[src/rtl/mips_pkg.sv]
// Shared types and widths for the single-cycle MIPS core.
package mips_pkg;

  localparam int WORD_W = 32;
  localparam int JIDX_W = 26;

  typedef enum logic [1:0] {
    RUN   = 2'd0,
    HALT  = 2'd1,
    FAULT = 2'd2
  } pc_state_t;

  // Byte address of word index, used for jump and branch target formation.
  function automatic logic [WORD_W-1:0] word_to_byte(input logic [WORD_W-1:0] w);
    return w << 2;
  endfunction

endpackage

[src/rtl/next_pc_sel.sv]
// Next-PC priority mux (jr > jump > branch > sequential) with target legality check.
// Purely combinational; no state.
module next_pc_sel
  import mips_pkg::*;
#(
  parameter int IMEM_WORDS = 256
) (
  input  logic [WORD_W-1:0] pc_plus4,
  input  logic              pcsrc,
  input  logic              jump,
  input  logic              jr,
  input  logic [WORD_W-1:0] imm_ext,
  input  logic [JIDX_W-1:0] jtarget,
  input  logic [WORD_W-1:0] rs_value,
  output logic [WORD_W-1:0] next_pc,
  output logic              bad_target
);

  // One bit wider than a word so the limit itself cannot overflow.
  localparam logic [WORD_W:0] IMEM_LIMIT = (WORD_W+1)'(IMEM_WORDS) << 2;

  logic [WORD_W-1:0] branch_tgt;
  logic [WORD_W-1:0] jump_tgt;

  assign branch_tgt = pc_plus4 + word_to_byte(imm_ext);
  assign jump_tgt   = {pc_plus4[WORD_W-1:WORD_W-4], jtarget, 2'b00};

  always_comb begin
    next_pc = pc_plus4;
    if (jr) begin
      next_pc = rs_value;
    end else if (jump) begin
      next_pc = jump_tgt;
    end else if (pcsrc) begin
      next_pc = branch_tgt;
    end
  end

  assign bad_target = (next_pc[1:0] != 2'b00) || ({1'b0, next_pc} >= IMEM_LIMIT);

endmodule

[src/rtl/pc_unit.sv]
// Program counter, RUN/HALT/FAULT status and retired-instruction counter.
// Control inputs act one edge later; stall holds pc, count and state.
module pc_unit
  import mips_pkg::*;
#(
  parameter logic [WORD_W-1:0] RESET_ADDR = 32'h0000_0000,
  parameter int                IMEM_WORDS = 256
) (
  input  logic              clock,
  input  logic              reset,
  input  logic              stall,
  input  logic              pcsrc,
  input  logic              jump,
  input  logic              jr,
  input  logic [WORD_W-1:0] imm_ext,
  input  logic [JIDX_W-1:0] jtarget,
  input  logic [WORD_W-1:0] rs_value,
  input  logic              halt_req,
  output logic [WORD_W-1:0] pc,
  output logic [WORD_W-1:0] pc_plus4,
  output logic              halted,
  output logic              fault,
  output logic [WORD_W-1:0] retired
);

  pc_state_t         state_q, state_d;
  logic [WORD_W-1:0] pc_q, pc_d;
  logic [WORD_W-1:0] retired_q, retired_d;
  logic [WORD_W-1:0] next_pc;
  logic              bad_target;

  assign pc_plus4 = pc_q + 32'd4;

  next_pc_sel #(
    .IMEM_WORDS (IMEM_WORDS)
  ) u_next_pc_sel (
    .pc_plus4   (pc_plus4),
    .pcsrc      (pcsrc),
    .jump       (jump),
    .jr         (jr),
    .imm_ext    (imm_ext),
    .jtarget    (jtarget),
    .rs_value   (rs_value),
    .next_pc    (next_pc),
    .bad_target (bad_target)
  );

  always_ff @(posedge clock) begin
    if (reset) begin
      state_q   <= RUN;
      pc_q      <= RESET_ADDR;
      retired_q <= '0;
    end else begin
      state_q   <= state_d;
      pc_q      <= pc_d;
      retired_q <= retired_d;
    end
  end

  // On a fault the pc stays on the instruction that produced the bad target.
  always_comb begin
    state_d   = state_q;
    pc_d      = pc_q;
    retired_d = retired_q;
    case (state_q)
      RUN: begin
        if (stall) begin
          state_d = RUN;
        end else if (halt_req) begin
          state_d   = HALT;
          retired_d = retired_q + 32'd1;
        end else if (bad_target) begin
          state_d = FAULT;
        end else begin
          pc_d      = next_pc;
          retired_d = retired_q + 32'd1;
        end
      end
      HALT:    state_d = HALT;
      FAULT:   state_d = FAULT;
      default: state_d = FAULT;
    endcase
  end

  assign pc      = pc_q;
  assign halted  = (state_q == HALT);
  assign fault   = (state_q == FAULT);
  assign retired = retired_q;

endmodule

[config.mk]
export PLATFORM = ihp-sg13g2
export DESIGN_NAME = pc_unit
export DESIGN_NICKNAME = d
export VERILOG_FILES = /design/src/rtl/mips_pkg.sv /design/src/rtl/next_pc_sel.sv /design/src/rtl/pc_unit.sv
export SDC_FILE = /design/constraint.sdc
export NUM_CORES = 1
export LEC_CHECK = 0
export ABC_AREA = 0
export BUFFER_PORTS_ARGS = -buffer_cell sg13g2_buf_1
export CORE_MARGIN = 24
export CORE_UTILIZATION = 50
export DETAILED_ROUTE_END_ITERATION = 12
export PLACE_DENSITY_LB_ADDON = 0.2
export SYNTH_ARGS = -nofsm -noshare
export SYNTH_HDL_FRONTEND = slang
export SYNTH_HIERARCHICAL = 1
export SYNTH_SLANG_ARGS = --single-unit
[constraint.sdc]
create_clock -name clock -period 8.5 [get_ports clock]
set_input_delay 1.7 -clock clock [delete_from_list [all_inputs] [get_ports clock]]
set_output_delay 1.7 -clock clock [all_outputs]
set_load 0.005 [all_outputs]
; ---- Word-level counts from Yosys, hierarchy flattened
; Index checks and enable logic that the tools add are counted.
; Widths: inputs -> output; s select.
[op_classes]
n_lt_le_gt_ge = 1
n_mul = 0
shift = 0
div = 0
eq_ne = 4
bitwise = 3
muxes = 9
n_reduce_logical = 5
add_sub_neg = 3
[ops]
columns = op, n
row1 = $mux 32, 5
row2 = $add 32x1->32 const B, 1
row3 = $add 32x3->32 const B, 1
row4 = $add 32x32->32, 1
row5 = $ge 32x11->1 const B, 1
row6 = $mux 2, 3
row7 = $ne 4x4->1 const B, 1
row8 = $pmux 2 s2, 1
row9 = $reduce_and 4->1, 1
row10 = $not 1->1, 3
row11 = $reduce_and 3->1, 1
row12 = $eq 2x1->1 const B, 1
row13 = $eq 2x2->1 const B, 1
row14 = $logic_not 2->1, 1
row15 = $ne 2x2->1 const B, 1
row16 = $reduce_bool 2->1, 1
row17 = $logic_or 1x1->1, 1
[word_totals]
output_inout_bits = 98
inputBits = 97
word_cells = 28
regBits = 66
romBits = 0
latchBits = 0
n_memories = 0
mem_bits_rw = 0

; ---- Longest topological paths before layout
; Gate-level depths: netlist of run 1.
[depth]
word_depth = 11
mapped_depth = 26
mapped_depth_nobuf = 23

; ---- By module
; The synthesis of run 1 kept the hierarchy.
[by_module_without_submodules]
columns = module, cells_per_inst, area_each_um2, seq_area_each_um2, n_inst
row1 = pc_unit, 403, 6519.1, 3233.3, 1
row2 = next_pc_sel, 524, 5211.9, 0.0, 1

; ---- Worst setup path before layout of run 1
; No wires, ideal clock.
[synth_timing]
kind = input port to flip-flop
startpoint = input port imm_ext[14]
endpoint = register retired_q[31] (netlist: retired[31])
path_stages = 20
setup_ps = 118
path_buffers = 2
required_ps = 8382
slack_ps = 3907
t_arrival_ps = 4476
cell_sequence = buf_8 -> a21o_1 -> a221oi_1 -> a21o_1 -> buf_4 -> a221oi_1 -> or4_2 -> nand3_1 -> a221oi_1 -> o21ai_1 -> xor2_1 -> or4_1 -> and4_1 -> and3_1 -> nand4_1 -> nand2b_1 -> nand4_1 -> nor4_2 -> nand4_1 -> mux2_1
[synth_between]
elab_chain_cells = 8
[synth_rtl]
columns = element, line_no
row1 = start: declaration, pc_unit.sv:15  ; input logic [WORD_W-1:0] imm_ext,
row2 = $add 32x32->32, next_pc_sel.sv:25  ; assign branch_tgt = pc_plus4 + word_to_byte(imm_ext);
row3 = $mux 32, next_pc_sel.sv:34  ; end else if (pcsrc) begin
row4 = $mux 32, next_pc_sel.sv:32  ; end else if (jump) begin
row5 = $mux 32, next_pc_sel.sv:30  ; if (jr) begin
row6 = $ge 32x11->1, next_pc_sel.sv:39  ; assign bad_target = (next_pc[1:0] != 2'b00) || ({1'b0, next_pc} >= IMEM_LIMIT);
row7 = $logic_or 1x1->1, next_pc_sel.sv:39
row8 = via bad_target, pc_unit.sv:30  ; logic bad_target;
row9 = $ne 2x2->1 (no source line), --
row10 = $reduce_and 3->1 (no source line), --
row11 = end signal: assignment, pc_unit.sv:56  ; retired_q <= retired_d;
row12 = end: declaration, pc_unit.sv:28  ; logic [WORD_W-1:0] retired_q, retired_d;
; The timed path passes the listed nets, and every way through them passes these cells.
; A chain may end at the register's enable or synchronous reset.

; ---- Final worst setup path of run 1
[layout_timing]
startpoint = input port imm_ext[6]
endpoint = register pc_q[27] (netlist: pc[27])
[layout_between]
elab_chain_cells = 8
[layout_rtl]
columns = element, line_no
row1 = $add 32x32->32, next_pc_sel.sv:25
row2 = $mux 32, next_pc_sel.sv:34
row3 = $mux 32, next_pc_sel.sv:32
row4 = $mux 32, next_pc_sel.sv:30
row5 = $ge 32x11->1, next_pc_sel.sv:39
row6 = $logic_or 1x1->1, next_pc_sel.sv:39
row7 = via bad_target, pc_unit.sv:30
row8 = $not 1->1 (no source line), --
row9 = $reduce_and 4->1 (no source line), --
row10 = end signal: assignment, pc_unit.sv:55  ; pc_q <= pc_d;
row11 = end: declaration, pc_unit.sv:27  ; logic [WORD_W-1:0] pc_q, pc_d;
; The timed path passes the listed nets, and every way through them passes these cells.

==> results.md, run 1 <==
Clock network:
- Once the clock tree was built, the setup fixing pass inserted 0 buffers.
- The number of buffers on the longest clock path is 2.
- The sink count of the clock tree is 66.
- The clock reaches the later pin of the worst-skew pair after 0.29 ns.
- In this run, post-CTS hold repair placed 0 buffers.
- The number of gates resized after CTS was 0.
- After clock tree synthesis, the clock-pin slew on the worst setup and hold paths is 0.03 ns.
- Counting the buffers created by CTS gives 17.
- The library cell used as clock root buffer is sg13g2_buf_8.
- The number of H-tree levels is 4.
- The clock tree from TritonCTS is built.

Timing:
- Hold timing on the final database bottoms out at a slack of 0.3296 ns.
- Setup violations remaining at the end of the flow were counted as 0.
- Between clock sinks in the finished design, the worst skew comes to 0.007181 ns.
- Setup repair after global routing left no endpoint under its margin.
- Summed over all failing endpoints, the final setup total negative slack is 0 ns.
- The number of hold violations in the final report was 0.
- The minimum period implied by the final worst setup slack is 5.548 ns.
- The max-fanout violation count is 1.
- Headroom to the max-slew limit came out at 80.25%.
- In the finished design, the share of the clock period the worst path needs comes to 65.26%.
- The achievable clock frequency is 180.3 MHz.
- The max-slew violation count came to 0.
- The slew at the pin closest to its max-slew limit is 0.4951 ns.

Yosys:
- The number of different library cells in the post-synthesis netlist is 37.
- The total number of yosys warnings is 4.
- The most instantiated flip-flop cell in the synthesis netlist is sg13g2_dfrbpq_1.
- After synthesis, the cell types taking the most area are sg13g2_dfrbpq_1 28%, sg13g2_nand2_1 8.2%, sg13g2_a21oi_1 6.4%, sg13g2_xnor2_1 6.1%, sg13g2_nor2_1 5.3%.
- Counting instances in the post-synthesis netlist gives the leading cell types as 133 x sg13g2_nand2_1, 86 x sg13g2_nor2_1, 83 x sg13g2_a21oi_1, 66 x sg13g2_dfrbpq_1, 51 x sg13g2_o21ai_1.
- The largest area contributor in the synthesized netlist is sg13g2_dfrbpq_1.
- A synthesized cell averages 12.66 um2.
- The share of synthesized area in the top cell type comes to 27.56%.
- Synthesis produced 927 cells.
- Counting flops and latches in the post-synthesis netlist gives 66.
- The post-synthesis sequential area ratio is 27.56%.
- Yosys instantiated no cell more often than sg13g2_nand2_1.
- In this run the cell area of the synthesized design comes to 11730 um2.

Routing:
- In the final routing, the length of wire on Metal2 measures 15380 um.
- The count of nets left with antenna violations after detail routing is 0.
- Dividing the detail-routed wire length by the instance count gives 25.13 um.
- The first TritonRoute pass finished after 4 iterations.
- The violation count after the first detailed-routing iteration is 378.
- The wire length on Metal4 is 1021 um.
- In the detailed route, the total length drawn on Metal3 is 14080 um.
- Detailed routing inserted a total of 7083 vias.
- Dividing the detail-routed via count by the number of cells gives 5.839.
- After detailed routing, the number of remaining DRC violations is 0.
- The total wirelength of the detailed-routed design is 30480 um.

Status:
- The checks that failed: fanout limit.
- The flow ran to the end, but the final reports show violations.

Placement:
- The post-detailed-placement cell area is 13380 um2.
- The post-placement cell count is 1182.
- The estimated wirelength of the detail-placed design is 25410 um.
- Port buffering added 192 buffers.
- The routability-driven placement congestion ratio is 0.5636.

Die:
- Measured along the x axis, the die boundary spans 201.2 um.
- The number of core rows is 39.
- The effective utilization at floorplan is 51.97%.
- The floorplan step defined a die boundary enclosing 40470 um2.
- The floorplan step defined a core boundary enclosing 22570 um2.
- The die height is 201.2 um.
- The flow inserted 0 tap cells.
- The number of top-level design ports is 195.

Final layout:
- The area growth from synthesis to layout is 21.13%.
- The non-filler instance count after layout is 1213.
- The total area of multi-input combinational cells is 7611 um2.
- The final non-filler cell area is 14210 um2.
- The sequential cells in the finished layout cover a total of 3233 um2.
- The antenna diode count is 0.
- After the last flow step, the layout net total stands at 1298.
- The post-route netlist has 2.226% of its cells at a drive strength greater than 1.
- The total of fill cells in the finished design is 1287.

Critical path:
- The delay of the slowest cell on the worst path is 0.48 ns.
- The master of the slowest instance on the critical path is sg13g2_nor3_1.
- The largest fanout on the critical path is 8.
- The cell occurring most often along the worst timing path is sg13g2_buf_1.
- The first element of the critical path is imm_ext[6].
- The worst reg2reg path startpoint is pc[2].
- In this run the critical register-to-register path is captured at pc[27].
- The slack of the worst reg-to-reg path is 3.31 ns.
- STA classifies the critical path startpoint as an input pin.
- STA classifies the critical path endpoint as a register.
- The category of the critical setup timing path is input pin to register.
- The critical path goes through buf_1, inv_1, a221oi_1, nor3_1, a221oi_1, buf_1, a21o_1, nand3_1, a221oi_1, o21ai_1, xor2_1, o21ai_1, and4_1, and3_1, nand4_1, nor3_1, buf_1, buf_1, buf_1, nand2_1, a21oi_1.
- The capturing element of the worst setup path is pc[27].
- STA puts the critical path data required time at 8.66 ns.
- The data arrival time of the critical path is 5.71 ns.
- Measured in cells, the most critical reg-to-reg path has a length of 25.

Global route:
- Global routing used 9.909% of the available tracks across all layers.
- The first global-routing pass estimated 46250 um of wire.
- The number of global-route vias before repair is 7130.
- The maximum number of pins on one net before global-route repair is 17.
- The initial antenna violation count came to 0.
- The overflow left after global routing is 0.

Pwr:
- The analysis attributes to cell leakage a power of 574.5 nW.
- Dividing total power by cell area gives a power density of 63.54 nW/um2.
- The post-route total power is 0.9030 mW.
- The maximum vdd drop is 1207 uV.

Flow run:
- The total of max-cap violations is 0.

Worst hold path:
- The worst hold path class is register to register.
[cell type report]
type	count	share of cell area [%]
clock buffers	17	5.273
repair buffers	251	12.82
clock inverters	14	0.5363
tie cells	66	3.371
inverters	44	1.685
flip-flops and latches	66	22.75
multi-input cells	755	53.56
[placed cells by master, fill, tap and decap left out, types with 2 or more instances in the layout]
cell	instances
sg13g2_a22oi_1	24
sg13g2_and3_1	12
sg13g2_nor2b_1	15
sg13g2_and4_1	9
sg13g2_buf_16	16
sg13g2_nand2_1	133
sg13g2_nand4_1	46
sg13g2_nand2b_1	17
sg13g2_mux2_1	17
sg13g2_xor2_1	33
sg13g2_dfrbpq_1	66
sg13g2_nor3_2	3
sg13g2_or3_1	8
sg13g2_a21o_1	15
sg13g2_nand2_2	2
sg13g2_inv_1	58
sg13g2_nor2_1	86
sg13g2_nand3_1	46
sg13g2_tiehi	66
sg13g2_or4_1	6
sg13g2_or2_1	15
sg13g2_and2_1	24
sg13g2_nor4_1	7
sg13g2_xnor2_1	49
sg13g2_nand3b_1	4
sg13g2_nor3_1	26
sg13g2_a221oi_1	18
sg13g2_a21oi_1	83
sg13g2_buf_1	251
sg13g2_nor4_2	2
sg13g2_o21ai_1	51
[how the worst min path moves through the flow]
stage / end / cells after the start / start / slack, ns
2_1_floorplan: pc[16] / 2 / pc[16] / 0.30
3_3_place_gp: pc[20] / 2 / pc[20] / 0.32
3_5_place_dp: state_q[0] / 1 / state_q[1] / 0.32
4_1_cts: state_q[0] / 1 / state_q[1] / 0.33
5_1_grt: state_q[0] / 1 / state_q[1] / 0.35
6_report: pc[31] / 2 / pc[31] / 0.33
[worst max-delay path: cells and delay by family]
family	cells	cell delay (ns)
compound gates	7	1.42
xor+xnor	1	0.16
buf+inv	6	1.07
simple gates	7	1.34
[power by group]
group          internal, mW  switching [mW]  total [mW]
logic                0.0298          0.0486      0.0784
registers             0.422        0.000940       0.423
clock network         0.286           0.115       0.402
[per-layer routing]
metal   track usage [%]  up-vias  part of all wire [%]
Metal5                0        -                     0
Metal4           0.4545        0                   3.3
Metal3            16.23      147                    46
Metal2            23.80     3168                    50
Metal1                -     3768                     -
[flip-flops by register name (all words and copies together), names as in the netlist]
register / flops
pc: 32
state_q: 2
retired: 32
[metrics by stage]
step | util [%] | worst slack [ns]
floorplan | - | 3.907
global placement | 59.30 | 2.720
detailed placement | 59.30 | 2.615
CTS | 62.95 | 2.909
global route | 62.95 | 2.511
finish | 62.95 | 2.952
[kinds of logic after synthesis]
group | synth area share [%]
XOR/XNOR | 10.15
AND/OR/NAND/NOR | 35.34
flip-flops | 27.56
AO/OA/AOI/OAI | 16.43
multiplexers | 2.954
other | 0.06187
buffers and inverters | 7.501
Note: power is estimated with default switching activity, not from simulation.
==> run 2: changes to the inputs <==
Settings changed: ABC_AREA 0 to 1, CORE_UTILIZATION 50 to 49.
Clock period 8.5 ns to 4.6 ns, I/O delays scaled along.
==> run 2 against run 1 <==
Non-clock buffer count rose by 122. Setup slack got worse by 2.9 ns. Area after synthesis fell by 12%. Critical path type unchanged. Largest cell class unchanged. The run still ends with fanout limit unresolved. Routed wire length fell by 9.1%.
==> results.md, run 2 <==
Die:
- In this run the core area contains 37 standard-cell rows.
- For this configuration, the core starts out at a cell density of 51.12%.
- The area of the die is 37420 um2.
- The number of top-level design ports is 195.
- The placeable core region is 20270 um2.
- Tap insertion was completed with 0 tapcells.
- From bottom edge to top edge, the die measures 193.4 um.
- The width of the die is 193.4 um.

Global route:
- The highest-utilization routing layer at the global route stage is Metal2.
- The number of global-route vias before repair is 6460.
- Global routing consumed, over all layers together, 9.386% of the routing resources.
- Global routing used 15.41% of the available Metal3 tracks.
- The global routing usage on Metal2 is 22.91%.
- The Metal4 global-route usage is 0.03610%.
- The first-pass GRT wire length is 40220 um.
- The maximum number of pins on one net before global-route repair is 17.
- The initial antenna violation count is 0.
- The overflow left after global routing is 0.

Placement:
- The number of buffers inserted by port buffering is 192.
- The worst setup slack after placement is -0.2031 ns.
- The routability-driven placement congestion ratio is 0.5624.
- The estimated wirelength of the detail-placed design is 22570 um.

Routing:
- The count of nets left with antenna violations after detail routing is 0.
- For this run, the detailed router's first-pass iteration total came to 4.
- The via density per instance is 5.040.
- The routed design uses 12420 um of Metal3 wire.
- The final layout contains routed wiring with a total length of 27720 um.
- In the routed design, unresolved DRC markers number 0.
- The violation count after the first detailed-routing iteration is 365.
- The wire length per cell after detailed routing is 20.67 um.
- In the final routing, the length of wire on Metal2 measures 14570 um.
- The wire length on Metal4 is 710 um.
- The detailed router placed 6758 vias in this run.

Final layout:
- The repair_antennas step left the layout with diodes totalling 0.
- The total of fill cells in the finished design is 1079.
- Leaving out fill and tap cells, the most frequent cells in the layout are 365 x sg13g2_buf_1, 156 x sg13g2_inv_1, 102 x sg13g2_nand2_1, 100 x sg13g2_a21oi_1, 75 x sg13g2_o21ai_1.
- Of the cells placed in the final design, the portion with a size suffix greater than 1 is 12.08%.
- From synthesis to final layout, the design area changed by 38.88%.
- The layout net count is 1426.
- Leaving out fill and tap cells, the most frequent cell in the layout is sg13g2_buf_1.
- Cells fill 71.00% of the core in the end.

Yosys:
- By count the netlist is led by 153 x sg13g2_inv_1, 121 x sg13g2_nand2_1, 102 x sg13g2_a21oi_1, 75 x sg13g2_nor2_1, 75 x sg13g2_o21ai_1.
- The number of different library cells in the post-synthesis netlist is 34.
- Ranked by total cell area, the synthesized netlist is headed by sg13g2_dfrbpq_1 31%, sg13g2_a21oi_1 8.9%, sg13g2_nand2_1 8.5%, sg13g2_inv_1 8.0%, sg13g2_o21ai_1 6.6%.
- The average footprint of a synthesized cell is 11.48 um2.
- For this run, the number of Yosys warnings is 4.
- The largest area contributor in the synthesized netlist is sg13g2_dfrbpq_1.
- The cell count after synthesis came out at 903.
- The post-synthesis sequential area ratio is 31.20%.
- The cell area that synthesis handed to floorplanning was 10360 um2.
- Counting flops and latches in the post-synthesis netlist gives 66.
- The most instantiated flip-flop cell in the synthesis netlist is sg13g2_dfrbpq_1.
- The top cell type by area accounts for 31.20% of the synthesized area.
- The most frequent cell after synthesis is sg13g2_inv_1.

Timing:
- The count of endpoints failing setup in the final report is 0.
- For the pin with the worst max-slew slack, the measured transition is 0.2382 ns.
- Subtracting the final worst setup slack from the clock period gives 4.516 ns.
- The worst pin sits at a relative slew slack of 90.50%.
- The max-fanout violation count was 1.
- Across the routed clock network, the largest skew measured is 0.004177 ns.
- The final worst-path setup slack is 0.08428 ns.
- Setup repair after global routing could not meet its margin everywhere.
- In the finished design, the share of the clock period the worst path needs comes to 98.17%.
- The max-slew violation count came to 0.
- The number of hold violations in the final report is 0.
- The achievable clock frequency is 221.4 MHz.

Clock network:
- CTS built an H-tree with a depth of 4.
- The clock transition at the registers of the reported paths is 0.03 ns.
- The number of buffers on the longest clock path is 2.
- After clock tree synthesis, the flow added hold-fix buffers numbering 0.
- The total clock buffers created by CTS is 17.
- The insertion delay to the later sink of the worst-skew pair is 0.29 ns.
- TritonCTS built the clock tree.
- The sink count of the clock tree is 66.
- The library cell used as clock root buffer is sg13g2_buf_8.

Critical path:
- The first element of the critical path is imm_ext[0].
- The critical path runs through a total of 54 cells.
- Counting cells, the worst reg-to-reg path comes to 55.
- The largest individual stage delay along the critical path comes from the cell sg13g2_nand3_1.
- STA classifies the critical path endpoint as a register.
- The critical path in this run is classified as input pin to register.
- The critical path required time is 4.77 ns.
- On the worst path, the slowest cell contributes a delay of 0.13 ns.
- Among cell families on the critical path, the largest total delay comes from simple AND/OR/NAND/NOR gates.
- The data arrival time of the critical path is 4.68 ns.
- Among the stages of the critical path, the cell type that occurs most often is sg13g2_nand2_2.
- Of all nets on the critical path, the largest fanout is 3.
- The worst reg2reg path startpoint is pc[3].
- The number of buffer and inverter instances along the worst setup path is 6.
- The capturing element of the worst setup path is retired[18].
- STA classifies the critical path startpoint as an input pin.
- The worst register-to-register path ends at retired[18].
- The slack of the worst reg-to-reg path is 0.14 ns.

Pwr:
- Summed over all cells, the static leakage comes to 436.6 nW.
- Power spread over the standard cell area amounts to 115.7 nW/um2.
- VDD sags by at most 8311 uV.

Flow run:
- The total of max-cap violations is 0.

Status:
- The final reports fail on fanout limit.
- The run finished, with violations left.

Worst hold path:
- Along the worst hold path, the cell count comes to 1.
- The worst hold path class is register to register.
## run 2: changes by cell type in the layout (fill, tap and decap cells not counted), moves of 18 or more
cell / previous run / this run
sg13g2_buf_1: 251 / 365
sg13g2_inv_1: 58 / 156
sg13g2_nand2_2: 2 / 59
sg13g2_nand4_1: 46 / 13
sg13g2_nand2_1: 133 / 102
sg13g2_xnor2_1: 49 / 19
sg13g2_o21ai_1: 51 / 75
sg13g2_nor2_1: 86 / 64
sg13g2_and2_1: 24 / 4
sg13g2_a221oi_1: 18 / 0
sg13g2_xor2_1: 33 / 15
## run 2: area by class of cell
class	instances	area (um2)	share of cell area, %
clock buffer	17	749.3	5.206
clock inverter	14	76.20	0.5294
inverter	159	903.6	6.278
multi-input combinational	646	6174	42.90
sequential	66	3239	22.50
tie	66	479.0	3.328
timing repair buffer	373	2772	19.26
## run 2: cells by family after synthesis
family / after synthesis / share of synthesized area [%]
XOR/XNOR: 34 / 4.762
buffers and inverters: 190 / 11.17
AND/OR/NAND/NOR: 412 / 34.67
AO/OA/AOI/OAI: 200 / 18.13
flip-flops: 66 / 31.20
other: 1 / 0.07003
## run 2: how the worst min path moves through the flow
stage | slack [ns] | from | to
floorplan | 0.27 | retired[31] | retired[31]
global placement | 0.27 | retired[31] | retired[31]
detailed placement | 0.28 | retired[31] | retired[31]
CTS | 0.29 | retired[31] | retired[31]
global route | 0.30 | retired[31] | retired[31]
finish | 0.29 | retired[31] | retired[31]
## run 2: report_power, final
part           total (mW)  internal, mW  switching, mW
registers           0.781         0.780       0.000980
clock network       0.743         0.529          0.214
logic               0.141        0.0562         0.0850
## run 2: through the flow
stage	hold WS, ns	instance area [um2]	total power, mW	std cells	setup TNS, ns
after floorplan	0.2714	10900	0.8727	968	-0.02235
after global placement	0.2737	12990	0.9192	1263	-0.7248
after detailed placement	0.2780	12990	0.9207	1263	-1.154
after CTS	0.2859	13830	1.672	1295	0
after global routing	0.3000	14390	1.719	1341	-2.420
final	0.2851	14390	1.665	1341	0
## run 2: what timing repair did
action | 4_1_cts | 5_1_grt
gates resized for setup | 0 | 55
hold endpoints to repair | 0 | 0
setup buffers | 1 | 47
endpoints found under the setup margin | 4 | 21
pin swaps | 2 | 33
## run 2: metal layers
metal	share of wire, %	vias to the layer above
Metal1	-	3745
Metal2	53	2877
Metal4	2.6	2
Metal3	45	134
Metal5	0.069	-
## run 2: worst reg2reg max path, delay by kind of cell, from the launching register on
family                    cells  stage delay (ns)
DFF                           1             0.20
AOI/OAI and AO/OA             3             0.23
and+or+nand+nor              43             3.24
xor gates and xnor gates      2             0.22
buffers and inverters         7             0.47
==> run 3: changes to the inputs <==
Settings changed: CORE_ASPECT_RATIO set to 0.5.
==> run 3 against run 2 <==
The run still ends with fanout limit unresolved. Hold slack hardly changed. Routed wire length is 1.5% higher. Utilization is 0.47 points lower. Critical endpoint is now retired[17].
==> results.md, run 3 (same netlist as run 2, synthesis figures left out) <==
Status:
- The run finished, with violations left.
- The final reports fail on fanout limit.

Clock network:
- TritonCTS built the clock tree.
- The longest clock path from root to sink contains 2 buffers.
- The total clock buffers created by CTS is 17.
- The H-tree was split into 4 levels.
- The clock transition at the registers of the reported paths is 0.03 ns.
- The root buffer cell chosen for the clock tree is sg13g2_buf_8.
- The clock net in this run drives a total of 66 sinks.
- The insertion delay to the later sink of the worst-skew pair is 0.29 ns.

Placement:
- The placed instances occupy a cell area of 13110 um2.
- The number of buffers inserted by port buffering is 192.
- The estimated wirelength of the detail-placed design is 23710 um.
- OpenSTA, run right after detailed placement, puts the worst setup slack at -0.2605 ns.
- The routability-driven placement congestion ratio is 0.5484.

Global route:
- The number of global-route vias before repair is 6666.
- For this run the aggregate overflow at the end of global routing stands at 0.
- The maximum number of pins on one net before global-route repair is 17.
- The initial antenna violation count came to 0.
- Global routing used 9.589% of the available tracks.
- The first-pass GRT wire length is 43070 um.

Pwr:
- Per report_power, the sequential group accounts for 46.6% of the total.
- The switching power summed over all nets is 0.3128 mW.
- The share of power burned in combinational logic is 8.4%.
- The internal power of the cells totals 1.363 mW.
- The power density relative to cell area is 117.7 nW/um2.
- The switching part of the total power is 18.66%.
- The clock network is responsible for 45.0% of the overall power.
- The maximum vdd drop is 5283 uV.
- Summed over all cells, the static leakage comes to 439.1 nW.

Timing:
- The period utilization is 98.38%.
- Setup repair after global routing could not meet its margin everywhere.
- The minimum period implied by the final worst setup slack is 4.526 ns.
- The final worst-path setup slack is 0.07431 ns.
- Static timing analysis puts the maximum clock frequency at 221.0 MHz.
- The number of hold violations in the final report is 0.
- For the pin with the worst max-slew slack, the measured transition is 0.2639 ns.
- Setup violations remaining at the end of the flow were counted as 0.
- The max-fanout violation count is 1.
- The final worst clock skew is 0.005845 ns.
- In this run the tightest slew margin relative to its limit is 89.47%.
- The max-slew violation count is 0.

Routing:
- In this run the remaining antenna-violating nets after routing total 0.
- The violation count after the first detailed-routing iteration is 452.
- The wire length per cell after detailed routing is 21.25 um.
- The total wirelength of the detailed-routed design is 28130 um.
- The total vias in the final route is 6975.
- The number of remaining DRC errors is 0.
- The via density per instance is 5.268.
- The iteration count of the initial detailed-routing pass is 5.

Final layout:
- Leaving out fill and tap cells, the most frequent cell in the layout is sg13g2_buf_1.
- From synthesis to final layout, the design area changed by 37.39%.
- In the layout the commonest cells are 342 x sg13g2_buf_1, 158 x sg13g2_inv_1, 105 x sg13g2_nand2_1, 101 x sg13g2_a21oi_1, 75 x sg13g2_o21ai_1.
- The final non-filler cell area is 14240 um2.
- The fraction of final layout cells sized beyond drive strength 1 is 12.16%.
- The layout net count is 1409.
- The antenna diode count is 0.
- The total of fill cells in the finished design is 1090.

Die:
- Once the floorplan was initialized, standard cells occupied 51.33% of the core.
- The die covers 38260 um2.
- The number of core rows is 26.
- The placeable core region is 20190 um2.
- The number of top-level design ports is 195.
- The die height is 150.8 um.
- The width of the die is 253.7 um.
- The flow inserted 0 tap cells.

Flow run:
- The tool flagged a number of max-cap violations equal to 0.

Critical path:
- The data arrival time of the critical path is 4.68 ns.
- The delay of the slowest cell on the worst path is 0.15 ns.
- The most numerous cell type found on the critical path is sg13g2_nand2_2.
- For this design, the slowest cell found on the critical path is sg13g2_nand3_1.
- STA classifies the critical path startpoint as an input pin.
- The category of the worst setup path capture point is a register.
- STA puts the critical path data required time at 4.75 ns.
- The category of the critical setup timing path is input pin to register.
- Of all nets on the critical path, the largest fanout is 4.

Worst hold path:
- The worst hold path class is register to register.
-- run 3: timing repair --
action                     in CTS  in global routing
setup buffers                   1                 19
pin swaps                       2                 34
resized for setup               0                 47
cloned                          0                  0
hold buffers                    0                  0
setup endpoints to repair       3                 21
-- run 3: final cells by class --
class / instances / area (um2) / area share, %
tie: 66 / 479.0 / 3.364
clock buffer: 17 / 749.3 / 5.262
multi-input combinational: 646 / 6164 / 43.28
timing repair buffer: 356 / 2629 / 18.46
clock inverter: 14 / 76.20 / 0.5352
sequential: 66 / 3239 / 22.74
inverter: 159 / 903.6 / 6.346
-- run 3: final timing paths --
| check | startpoint | end | slack [ns] | depth (start not counted) |
|---|---|---|---|---|
| worst max-delay path | imm_ext[0] | retired[17] | 0.07 | 52 |
| worst min-delay path | retired[31] | retired[31] | 0.29 | 1 |
| worst max register to register | pc[4] | retired[17] | 0.14 | 47 |
| worst min register to register | retired[31] | retired[31] | 0.29 | 1 |
-- run 3: power groups by stage --
stage / Combinational [mW] / Sequential [mW] / Clock, mW
final: 0.141 / 0.781 / 0.754
after global routing: 0.159 / 0.781 / 0.789
after CTS: 0.136 / 0.781 / 0.766
after detailed placement: 0.135 / 0.788 / 0
after global placement: 0.132 / 0.788 / 0
after floorplan: 0.0853 / 0.787 / 0
-- run 3: per-stage QoR --
step	power [mW]	hold slack [ns]	util, %	std cells	TNS [ns]
floorplan	0.8727	0.2714	-	968	-0.02235
global placement	0.9198	0.2727	64.94	1275	-0.9747
detailed placement	0.9224	0.2828	64.94	1275	-1.842
CTS	1.683	0.2894	69.08	1307	0
global route	1.729	0.3184	70.52	1324	-2.692
finish	1.676	0.2851	70.52	1324	0
-- run 3: critical path, delay by kind of cell --
family / cells / cell delay [ns]
compound gates: 4 / 0.28
buf+inv: 6 / 0.27
simple gates: 42 / 3.20
-- run 3: layer usage --
layer	GRT usage (%)	wire length, um
Metal5	0	0
Metal2	26.46	16030
Metal3	13.55	10850
Metal4	0.09453	1245
